[src/rtl/imm_gen_pipe.sv]
// Registered RV32/RV64 immediate generator with valid/ready handshake, flush and beat counter.
// Define IMM_GEN_SKID_EN to add a skid entry so in_ready no longer depends on out_ready.
module imm_gen_pipe #(
    parameter int XLEN  = 32,
    parameter int TAG_W = 5,
    parameter int CNT_W = 16
) (
    input  logic             clk,
    input  logic             rst_n,
    input  logic             flush,
    input  logic             in_valid,
    output logic             in_ready,
    input  logic [31:7]      instr,
    input  logic [2:0]       imm_src,
    input  logic [TAG_W-1:0] in_tag,
    output logic             out_valid,
    input  logic             out_ready,
    output logic [XLEN-1:0]  out_imm,
    output logic [TAG_W-1:0] out_tag,
    output logic             out_err,
    output logic [CNT_W-1:0] beat_cnt
);

    logic            sign;
    logic [31:0]     imm32;
    logic            next_err;
    logic [XLEN-1:0] next_imm;
    logic            accept;
    logic            fire;

    assign sign = instr[31];

    // Every RV32 form fits in 32 bits; Z and SH keep bit 31 clear, so one sign-extend serves all types.
    always_comb begin
        imm32    = '0;
        next_err = 1'b0;
        case (imm_src)
            3'd0: imm32 = {{20{sign}}, instr[31:20]};
            3'd1: imm32 = {{20{sign}}, instr[31:25], instr[11:7]};
            3'd2: imm32 = {{20{sign}}, instr[7], instr[30:25], instr[11:8], 1'b0};
            3'd3: imm32 = {instr[31:12], 12'b0};
            3'd4: imm32 = {{12{sign}}, instr[19:12], instr[20], instr[30:21], 1'b0};
            3'd5: imm32 = {27'd0, instr[19:15]};
            3'd6: imm32 = (XLEN == 64) ? {26'd0, instr[25:20]} : {27'd0, instr[24:20]};
            default: next_err = 1'b1;
        endcase
    end

    assign next_imm = XLEN'($signed(imm32));
    assign accept   = in_valid & in_ready;
    assign fire     = out_valid & out_ready;

`ifdef IMM_GEN_SKID_EN
    logic             skid_valid;
    logic [XLEN-1:0]  skid_imm;
    logic [TAG_W-1:0] skid_tag;
    logic             skid_err;

    assign in_ready = ~flush & ~skid_valid;

    // Skid only fills while the output is stalled, so it always holds the younger beat.
    always_ff @(posedge clk or negedge rst_n) begin
        if (!rst_n) begin
            out_valid  <= 1'b0;
            out_imm    <= '0;
            out_tag    <= '0;
            out_err    <= 1'b0;
            skid_valid <= 1'b0;
            skid_imm   <= '0;
            skid_tag   <= '0;
            skid_err   <= 1'b0;
        end else if (flush) begin
            out_valid  <= 1'b0;
            skid_valid <= 1'b0;
        end else if (!out_valid || out_ready) begin
            if (skid_valid) begin
                out_valid  <= 1'b1;
                out_imm    <= skid_imm;
                out_tag    <= skid_tag;
                out_err    <= skid_err;
                skid_valid <= 1'b0;
            end else if (accept) begin
                out_valid <= 1'b1;
                out_imm   <= next_imm;
                out_tag   <= in_tag;
                out_err   <= next_err;
            end else begin
                out_valid <= 1'b0;
            end
        end else if (accept) begin
            skid_valid <= 1'b1;
            skid_imm   <= next_imm;
            skid_tag   <= in_tag;
            skid_err   <= next_err;
        end
    end
`else
    assign in_ready = ~flush & (~out_valid | out_ready);

    always_ff @(posedge clk or negedge rst_n) begin
        if (!rst_n) begin
            out_valid <= 1'b0;
            out_imm   <= '0;
            out_tag   <= '0;
            out_err   <= 1'b0;
        end else if (flush) begin
            out_valid <= 1'b0;
        end else if (accept) begin
            out_valid <= 1'b1;
            out_imm   <= next_imm;
            out_tag   <= in_tag;
            out_err   <= next_err;
        end else if (fire) begin
            out_valid <= 1'b0;
        end
    end
`endif

    // Flush already gates in_ready, so the counter never sees a flushed beat.
    always_ff @(posedge clk or negedge rst_n) begin
        if (!rst_n) begin
            beat_cnt <= '0;
        end else if (accept) begin
            beat_cnt <= beat_cnt + 1'b1;
        end
    end

endmodule
[config.mk]
export PLATFORM = ihp-sg13g2
export DESIGN_NAME = imm_gen_pipe
export DESIGN_NICKNAME = d
export VERILOG_FILES = /design/src/rtl/imm_gen_pipe.sv
export SDC_FILE = /design/constraint.sdc
export NUM_CORES = 1
export LEC_CHECK = 0
export ABC_CLOCK_PERIOD_IN_PS = 2070
export BUFFER_PORTS_ARGS = -buffer_cell sg13g2_buf_2
export CORE_UTILIZATION = 30
export CTS_CLUSTER_SIZE = 7
export DETAILED_ROUTE_END_ITERATION = 16
export PLACE_DENSITY = 0.57
export SYNTH_ARGS = -nofsm -noshare
export SYNTH_HDL_FRONTEND = slang
export SYNTH_SLANG_ARGS = --single-unit
[constraint.sdc]
create_clock -name clk -period 2.07 [get_ports clk]
set_input_delay 0.1035 -clock clk [delete_from_list [all_inputs] [get_ports clk]]
set_output_delay 0.1035 -clock clk [all_outputs]
set_load 0.05 [all_outputs]
### Word level (Yosys, flattened, before mapping)

Cells that the tools add are included.

| operators by class | value |
|---|---|
| bitwise operators | 6 |
| magnitude comparators | 0 |
| shift operators | 0 |
| equality and inequality tests | 6 |
| reductions and logical operators | 4 |
| divide/modulo/power cells | 0 |
| add/subtract/negate cells | 1 |
| multiplexer cells | 5 |
| multipliers | 0 |

Operators by type and width:

| kind | count |
|---|---|
| 32-bit case mux with 7 select lines | 1 |
| 16-bit by 1-bit adder with 16-bit output, second input constant | 1 |
| 3-bit equality test, second input constant | 3 |
| 7-bit OR reduction | 1 |
| 3-bit by 2-bit equality test with 1-bit output, second input constant | 2 |
| 1-bit 2-to-1 mux | 4 |
| 1-bit bitwise AND | 3 |
| 3-bit by 1-bit equality test with 1-bit output, second input constant | 1 |
| 3-bit zero test | 1 |
| 3-bit nonzero test | 1 |
| 1-bit inverter | 2 |
| 2-bit AND reduction | 1 |
| 1-bit bitwise OR | 1 |

| word-level totals | value |
|---|---|
| ROM bits | 0 |
| latch bits | 0 |
| flip-flop bits (word level) | 55 |
| memories kept | 0 |
| word-level logic and storage cells | 27 |
| input bits | 38 |
| output and inout bits | 56 |
| RAM bits | 0 |

### Depth between registers and ports, before layout

Gate-level depths: netlist of the first run.

| logic depth | value |
|---|---|
| depth after elaboration | 6 |
| mapped depth | 7 |

### Worst setup path before layout of the first run

Ideal clock, no wire load.

| path | value |
|---|---|
| path type | reg2reg |
| start point | register beat_cnt[0] |
| end point | register beat_cnt[12] |
| path slack | 0.850 ns |
| setup time | 0.130 ns |
| data required time | 1.940 ns |
| cell stages (with the launch flop) | 5 |
| arrival | 1.091 ns |
| cells stage by stage | dfrbpq_1 nand3_1 nor4_2 nand4_1 xnor2_1 |

| between the ends | value |
|---|---|
| word-level cells in the longest chain between the ends | 1 |

Ends and longest elaborated chain:

| element | line | RTL |
|---|---|---|
| start, declared | 21 | `output logic [CNT_W-1:0] beat_cnt` |
| start signal, assigned | 124 | `beat_cnt <= beat_cnt + 1'b1;` |
| 16-bit by 1-bit adder with 16-bit output | 124 |  |

No other way between the ends.
A chain may end at the register's enable or synchronous reset.

### Final worst setup path of the first run

| path | value |
|---|---|
| start point | input flush |
| end point | register out_imm[0] |

| between the ends | value |
|---|---|
| word-level cells in the longest chain between the ends | 4 |

Ends and longest elaborated chain:

| element | line | RTL |
|---|---|---|
| start, declared | 10 | `input logic flush,` |
| 1-bit inverter (no source line) (*) | n/a |  |
| 1-bit bitwise AND | 98 | `assign in_ready = ~flush & (~out_valid \| out_ready);` |
| 1-bit bitwise AND | 50 | `assign accept = in_valid & in_ready;` |
| 2-bit AND reduction (no source line) (*) | n/a |  |
| end signal, assigned | 110 | `out_imm <= next_imm;` |
| end, declared | 18 | `output logic [XLEN-1:0] out_imm,` |

Mark *: on every way between the ends. The rest lies on a longest branch, timed or not.

==> summary.txt, run 1 <==
Run status
  – Status: complete, no violations

Routing
  – Vias: slightly above 2k
  – Via density: between 5 and 6
  – Drt pass-1 iters: 4
  – Post-DR wirelength/cell: 27.52 µm
  – Post-route ant nets: 0
  – Drt total wl: about 9.8 mm
  – Drc violations: 0
  – First DRT Iteration DRCs: 86

Timing
  – Slack of the critical path: ~0.72 ns
  – Pins over their fanout limit: 0
  – Final period util: 65.14%
  – TNS Setup: 0 ns
  – Worst-Margin Slew: approximately 0.45 ns
  – RSZ-0062 raised after global routing: no
  – Max-slew violations: 0
  – Fmax: 741.7 MHz
  – Min cycle time layout: 1.348 ns
  – Final setup viols: 0
  – Setup Skew: 0.002335 ns
  – Relative slew slack: between 80% and 90%
  – Final Hold Viols: 0

Place
  – Dpl hpwl: 7.845 mm
  – Setup WS pre-CTS: 0.6906 ns
  – GPL Wtd Cong: 0.5192
  – Placed cell area: 0.005396 mm²
  – PortBufs: 93

Finish
  – Synth-to-Final Area Change: 23.31%
  – Share of cells above drive strength 1: 29.49%
  – Filler cell count: 956
  – Final net count: 395
  – Final instance area: 0.005548 mm²
  – Register area: about 0.0027 mm²
  – Ant. Diodes: 0
  – Multi-input combinational cell area: 0.001553 mm²
  – Post-layout util: 37.62%

Worst setup path
  – Startpoint types: input pin
  – Worst r2r src: beat_cnt[1]
  – Arr. time, crit path: 1.47 ns
  – Crit Path Category: in2reg
  – Crit-path max FO: 8
  – Crit path from: flush
  – Worst endpoint required time: 2.19 ns
  – Worst setup EP type: flop

Clock network
  – Clock Tree Root: buf_4
  – Worst-Skew Late Latency: 0.23 ns
  – Post-CTS setup buffer count: 0
  – Cts bufs inserted: 9
  – TritonCTS clock tree: done
  – Clock sink total: 55
  – Clock Path Buffers: 2
  – Clk slew on worst S/H paths: 0.05 ns
  – H-tree depth reported by CTS: 3

Synth
  – Post-Syn Area: 0.004500 mm²
  – Top FF cell, synth: dfrbpq_1
  – Sequential share of the synthesized area: 59.89%
  – Synth unique cells: 25
  – Synth Instances: 243
  – Syn Area/Cell: ~19 µm²
  – Commonest cells in the netlist: dfrbpq_1 (55), a22oi_1 (28), nand2_1 (25)
  – Syn_nets: 281
  – Most common cell in the netlist: dfrbpq_1
  – Number of synthesized register bits: 55
  – Post-synth top area share: 59.89%
  – Synth area leaders: dfrbpq_1 (60%), a22oi_1 (6.8%), xnor2_1 (4.5%)
  – Cell taking the most area after synthesis: dfrbpq_1
  – Yosys warns: 1

Die
  – Core Box Area: 0.01475 mm²
  – Die area: 0.02480 mm²
  – IO Pins: 94
  – # Taps: 0
  – Die Wd: approximately 160 µm
  – Row count: 32
  – Starting density of the core: 30.51%
  – Die Span Y: 157.5 µm

GRT
  – Number of global-route vias before repair: 2172
  – First-pass GRT wire length: 14.59 mm
  – GRT overflow: 0
  – Global router's overall resource usage: 5.348%
  – Initial antenna violation count: 0
  – Largest net degree at the start of global routing: 9

Power and ir drop
  – Leakage: 599.3 nW
  – PwrDens: 490.1 mW/mm²
  – Design Power: 2.719 mW
  – Worst vdd ir: 5.013 mV

Run
  – Max_cap viols: 0

Hold path
  – Tightest Hold Check Type: in2reg
  – Min-Delay Startpoint: instr[14]
cells by family after synthesis:
kind of cell	Yosys count	synth area share [%]
buf+inv	39	5.606
xor+xnor	17	5.485
mux	6	2.420
simple gates	76	15.41
flops	55	59.89
compound gates	50	11.19
path summary, 6_finish.rpt:
| check | cells after the start | end | slack [ns] |
|---|---|---|---|
| max in group asynchronous | 3 | out_imm[13] | 1.40 |
| worst max-delay path | 8 | out_imm[0] | 0.72 |
| worst min register to register | 1 | beat_cnt[15] | 0.29 |
| min in group asynchronous | 1 | out_imm[9] | 0.11 |
| worst min-delay path | 3 | out_imm[14] | 0.03 |
| worst max register to register | 5 | beat_cnt[15] | 0.88 |
through the flow:
step | hold slack, ns | std cells
after global routing | 0.002132 | 356
final | 0.02942 | 356
after detailed placement | 0.2420 | 345
after CTS | 0.01873 | 356
after global placement | 0.2399 | 345
after floorplan | 0.1594 | 243
registers in the layout, summed over array words and instances (netlist names):
name       cells
out_imm       32
beat_cnt      16
out_tag        5
out_err        1
out_valid      1
metal layers:
layer	global-route usage [%]	share of wire (%)	routed length (µm)
Metal2	12.48	50	4918
Metal4	0	0.39	38
Metal5	0	0	0
Metal3	9.242	49	4840
critical path: stages:
cell and delay (ns):
dlygate4sd3_1 0.36, buf_2 0.08, nand2b_2 0.14, nor2_1 0.14, buf_1 0.18, buf_1 0.23
nand4_1 0.13, nor2b_1 0.10
layout make-up:
type / count / share of cell area, %
sequential: 55 / 48.56
multi-input combinational: 149 / 27.99
timing repair buffer: 118 / 18.64
clock buffer: 9 / 2.354
inverter: 24 / 2.354
clock inverter: 1 / 0.09810
repair_timing:
action | 4_1_cts | 5_1_grt
endpoints found under the hold margin | 1 | 0
hold buffers | 1 | 0
resized for setup | 0 | 0
cells in the final DEF, fill, tap and decap left out:
| master | n |
|---|---|
| buf_2 | 93 |
| xor2_1 | 3 |
| nor2b_2 | 1 |
| dlygate4sd3_1 | 1 |
| nor2b_1 | 3 |
| inv_1 | 25 |
| nor4_2 | 1 |
| a21oi_1 | 6 |
| nand4_1 | 6 |
| and3_1 | 2 |
| nand3_1 | 16 |
| nand3b_1 | 5 |
| buf_1 | 24 |
| a22oi_1 | 28 |
| and4_1 | 1 |
| dfrbpq_1 | 55 |
| nor3_1 | 2 |
| nand2b_2 | 1 |
| xnor2_1 | 14 |
| nand2_1 | 25 |
| nor2_1 | 8 |
| and2_1 | 2 |
| mux2_1 | 6 |
| buf_4 | 9 |
| o21ai_1 | 16 |
| or2_1 | 3 |
where the power goes:
part / internal [mW] / total [mW] / switching [mW]
sequential: 1.64 / 1.73 / 0.0861
clock: 0.162 / 0.383 / 0.221
combinational: 0.188 / 0.610 / 0.421
total: 1.99 / 2.72 / 0.728
Note: power is estimated with default switching activity, not from simulation.
==> run 2: changes to the inputs <==
- ABC_CLOCK_PERIOD_IN_PS: 2070 -> 1230
- PLACE_DENSITY: 0.57 -> 0.59
- clock period: 2.07 -> 1.23 ns (I/O delays scaled with it)
==> run 2 against run 1 <==
Against the previous run:
- critical path depth decreased by 1
- setup slack got worse by 0.61 ns
- clock power increased by 69%
- sequential power increased by 67%
- non-clock buffer count increased by 30
- flip-flop and latch count unchanged
- final area increased by 7.5%
- die area unchanged
- via count increased by 4.8%
- global-route usage increased by 0.45 points
- largest power group unchanged
==> summary.txt, run 2 (synthesis results as in run 1) <==
Run status
  – Status: complete, no violations

Finish
  – Largest regs: out_imm: 32 flops, beat_cnt: 16 flops, out_tag: 5 flops
  – Largest Register: out_imm
  – Post-layout util: 40.45%
  – Most frequent cells in the layout: buf_2 (98), dfrbpq_1 (55), buf_1 (29)
  – Share of cells above drive strength 1: 29.02%
  – Largest register FFs: 32
  – Synth-to-Final Area Change: 32.58%
  – Final net count: 425
  – Commonest non-fill, non-tap cell in the layout: buf_2
  – Ant. Diodes: 0

Power and ir drop
  – PwrDens: roughly 780 mW/mm²
  – Seq pwr share: 62.5%
  – Leakage: 582.1 nW
  – Combinational power share: about a quarter
  – Worst vdd ir: 8.750 mV
  – Design Power: 4.629 mW
  – Sw Pwr: 1.238 mW
  – Cell internal pwr: 3.390 mW
  – Switching part of the total power: 26.74%
  – Clock share of power: 14.0%

Clock network
  – Cts bufs inserted: 9
  – TritonCTS clock tree: done
  – Clock Tree Root: buf_4
  – Clock Path Buffers: 2
  – Worst-Skew Late Latency: 0.24 ns
  – Clock sink total: 55
  – Clk slew on worst S/H paths: approximately 0.050 ns
  – H-tree depth reported by CTS: 3

GRT
  – Global router's overall resource usage: 5.802%
  – Number of global-route vias before repair: 2269
  – First-pass GRT wire length: about 16 mm
  – Initial antenna violation count: 0
  – GRT overflow: 0
  – Largest net degree at the start of global routing: 9

Die
  – Die Wd: 157.5 µm
  – Die Span Y: 157.5 µm
  – Die area: between 0.02 and 0.025 mm²
  – Row count: 32
  – Core Box Area: 0.01475 mm²
  – Starting density of the core: 30.51%
  – # Taps: 0
  – IO Pins: 94

Worst setup path
  – Slowest cell on the critical path: dlygate4sd3_1
  – CP Cell Sequence: dlygate4sd3_1 > buf_2 > nand2b_2 > or2_1 > buf_1 > a22oi_1 > nand2_1
  – Crit Path Category: in2reg
  – Crit-path max FO: 8
  – Worst setup EP type: flop
  – R2r worst-path depth: 5
  – Critical path buffers and inverters: 3
  – Startpoint types: input pin
  – Arr. time, crit path: about 1.2 ns
  – Kind of cell adding the most delay to the critical path: buffers and inverters
  – Worst endpoint required time: 1.35 ns
  – CP Depth: 7
  – CP peak stage delay: 0.37 ns

Routing
  – Via density: 5.570
  – Drc violations: 0
  – First DRT Iteration DRCs: 45
  – Post-route ant nets: 0
  – Post-DR wirelength/cell: 26.62 µm
  – Drt pass-1 iters: 4
  – Vias: 2150
  – Drt total wl: 10.28 mm

Timing
  – Final Hold Viols: 0
  – Worst-Margin Slew: 0.4641 ns
  – Max-slew violations: 0
  – Final period util: approximately nine tenths
  – Setup Skew: 0.003302 ns
  – Relative slew slack: 81.49%
  – Min cycle time layout: 1.120 ns
  – TNS Setup: 0 ns
  – Pins over their fanout limit: 0
  – RSZ-0062 raised after global routing: no
  – Slack of the critical path: 0.1096 ns
  – Fmax: between 800 and 900 MHz
  – Final setup viols: 0

Place
  – GPL Wtd Cong: 0.5451
  – Setup WS pre-CTS: approximately 0.12 ns
  – PortBufs: 93
  – Dpl hpwl: 8.197 mm

Run
  – Max_cap viols: 0

Hold path
  – Worst Hold Depth: 3
  – Tightest Hold Check Type: in2reg
-- run 2: final cells by class --
type	count	area (µm²)
flip-flops and latches	55	2694
repair buffers	148	1442
fillers	930	8782
clock buffers	9	130.6
clock inverters	1	5.443
multi-input cells	149	1562
inverters	24	130.6
-- run 2: path summary, 6_finish.rpt --
path	slack, ns	from	end
min reg2reg	0.29	beat_cnt[15]	beat_cnt[15]
min	0.02	instr[11]	out_imm[4]
max reg2reg	0.14	out_valid	out_imm[28]
max	0.11	flush	out_imm[28]
min in group asynchronous	0.13	rst_n	beat_cnt[8]
max in group asynchronous	0.78	rst_n	out_imm[4]
-- run 2: metrics by stage --
stage	instances	hold WS [ns]	cell area, µm²
floorplan	243	0.1174	4500
global placement	355	0.1986	5476
detailed placement	355	0.2003	5476
CTS	385	0.002056	5939
global route	386	0.006122	5966
finish	386	0.01678	5966
-- run 2: power groups by stage --
stage	clock network, mW	registers [mW]	logic, mW
final	0.646	2.89	1.09
after global routing	0.743	2.92	1.16
after CTS	0.675	2.89	1.10
after detailed placement	0	2.92	1.06
after global placement	0	2.92	1.06
after floorplan	0	3.37	0.223
-- run 2: worst reg2reg max path: stages, from the launching register on --
cell      delay (ns)
dfrbpq_1        0.19
nor2b_2         0.18
or2_1           0.20
buf_1           0.22
a22oi_1         0.12
nand2_1         0.05
-- run 2: timing repair --
item | 4_1_cts | 5_1_grt
gates resized for setup | 0 | 3
setup buffers | 0 | 0
endpoints found under the setup margin | 0 | 26
hold endpoints to repair | 19 | 1
hold buffers | 20 | 1
-- run 2: layer usage --
layer | share of wire (%) | global-route usage [%] | vias up | routed length, µm
Metal1 | - | - | 1169 | -
Metal2 | 54 | 14.66 | 957 | 5563
Metal3 | 45 | 9.156 | 24 | 4616
Metal4 | 0.93 | 0 | 0 | 96
Metal5 | 0 | 0 | - | 0
==> run 3: changes to the inputs <==
- REMOVE_ABC_BUFFERS: not set -> 1
==> run 3 against run 2 <==
Against the previous run:
- final cell count shrank 0.26%
- wire length rose by 1.3%
- sequential share of layout area shrank 0.38 points
- setup slack got worse by 0.056 ns
- non-clock buffer count fell by 1
- maximum frequency shrank 4.7%
- clock power grew 2%
- sequential power barely moved
- critical endpoint is now out_imm[14]
- critical path depth fell by 1
- hold slack better by 0.014 ns
- via count is 0.60% higher
==> summary.txt, run 3 (synthesis results as in run 1) <==
Finish
  – Final instance area: roughly 0.006 mm²
  – Synth-to-Final Area Change: 33.71%
  – Post-layout util: 40.80%
  – Largest register FFs: 32
  – Share of cells above drive strength 1: between 20 and 30%
  – Final net count: 424
  – Most frequent cells in the layout: buf_2 (96), dfrbpq_1 (55), a22oi_1 (28)
  – Commonest non-fill, non-tap cell in the layout: buf_2
  – Filler cell count: 932
  – Largest Register: out_imm
  – Largest regs: out_imm: 32 flops, beat_cnt: 16 flops, out_tag: 5 flops
  – Ant. Diodes: 0

Die
  – IO Pins: 94
  – Die Span Y: around 160 µm
  – Die area: 0.02480 mm²
  – Core Box Area: roughly 0.015 mm²
  – Starting density of the core: between 30% and 40%
  – Die Wd: 157.5 µm
  – # Taps: 0
  – Row count: 32

Worst setup path
  – R2r worst-path depth: 4
  – Worst setup EP type: flop
  – Worst r2r src: beat_cnt[0]
  – Crit Path Category: in2reg
  – Crit path from: flush
  – Arr. time, crit path: 1.28 ns
  – R2R Setup Slk: 0.11 ns
  – Crit-path max FO: 8
  – Worst endpoint required time: 1.34 ns
  – Worst Setup EP: out_imm[14]
  – Startpoint types: input pin
  – Critical R2R Capture: beat_cnt[6]

GRT
  – GRT overflow: 0
  – Largest net degree at the start of global routing: 9
  – First-pass GRT wire length: 15.55 mm
  – Global router's overall resource usage: under 10%
  – Initial antenna violation count: 0
  – Number of global-route vias before repair: 2313

Clock network
  – Worst-Skew Late Latency: 0.24 ns
  – Clk slew on worst S/H paths: approximately 0.050 ns
  – Post-CTS setup buffer count: 0
  – TritonCTS clock tree: done
  – Clock sink total: 55
  – Cts bufs inserted: 9
  – H-tree depth reported by CTS: 3
  – Clock Tree Root: buf_4
  – Clock Path Buffers: 2

Routing
  – Via density: around 5.6
  – Post-DR wirelength/cell: around 27 µm
  – Drt total wl: around 10 mm
  – Drc violations: 0
  – Vias: 2163
  – Drt pass-1 iters: 4
  – Post-route ant nets: 0
  – First DRT Iteration DRCs: a little under 80

Place
  – GPL Wtd Cong: 0.5375
  – Placed cell area: 0.005536 mm²
  – Dpl hpwl: 8.117 mm
  – PortBufs: 93

Power and ir drop
  – PwrDens: between 700 and 800 mW/mm²
  – Leakage: 579.3 nW
  – Design Power: 4.648 mW
  – Worst vdd ir: about 7.5 mV

Timing
  – TNS Setup: 0 ns
  – Fin Hold WS: 0.03037 ns
  – Setup Skew: ~0.0056 ns
  – Final setup viols: 0
  – Max-slew violations: 0
  – Final period util: 95.62%
  – Worst-Margin Slew: 0.3986 ns
  – Relative slew slack: 84.10%
  – Min cycle time layout: 1.176 ns
  – Final Hold Viols: 0
  – Pins over their fanout limit: 0
  – Fmax: 850.3 MHz
  – RSZ-0062 raised after global routing: no

Run status
  – Status: complete, no violations

Hold path
  – Tightest Hold Check Type: in2reg
  – Min-Delay Startpoint: instr[20]

Run
  – Max_cap viols: 0
==> run 3: critical path: stages <==
cell and delay, ns:
dlygate4sd3_1 0.36, buf_2 0.09, nand2b_2 0.16, or2_1 0.18
a21oi_1 0.31, a22oi_1 0.12
==> run 3: stage by stage <==
stage,std cells,setup slack [ns]
after floorplan,228,-0.4147
after global placement,354,0.1509
after detailed placement,354,0.1065
after CTS,378,0.04565
after global routing,385,0.0007011
final,385,0.05391
==> run 3: power by group <==
part / internal, mW / switching, mW
sequential: 2.76 / 0.132
clock: 0.273 / 0.382
combinational: 0.367 / 0.733
total: 3.40 / 1.25
==> run 3: routing by layer <==
layer   vias to the layer above  GRT usage [%]  wire length, µm
Metal5                        -              0                0
Metal4                        0              0               55
Metal3                       20          9.286             4796
Metal2                      982          13.64             5559
Metal1                     1161              -                -
==> run 3: timing repair <==
action	in CTS	in global routing
endpoints found under the setup margin	0	2
hold endpoints to repair	14	7
gates resized for setup	0	1
hold buffers	14	7
==> run 3: worst min-delay path by stage <==
stage / endpoint / depth (start not counted)
after floorplan: out_valid / 1
after global placement: out_valid / 2
after detailed placement: out_valid / 2
after CTS: out_imm[15] / 3
after global routing: out_imm[31] / 3
final: out_imm[20] / 3
==> run 3: cell type report <==
cell class                      instances  area, µm²  share of cell area (%)
Clock inverter                          1      5.443                 0.09047
Sequential cell                        55       2694                   44.78
Inverter                               24      130.6                   2.171
Multi-Input combinational cell        149       1553                   25.81
Timing Repair Buffer                  147       1502                   24.97
Clock buffer                            9      130.6                   2.171
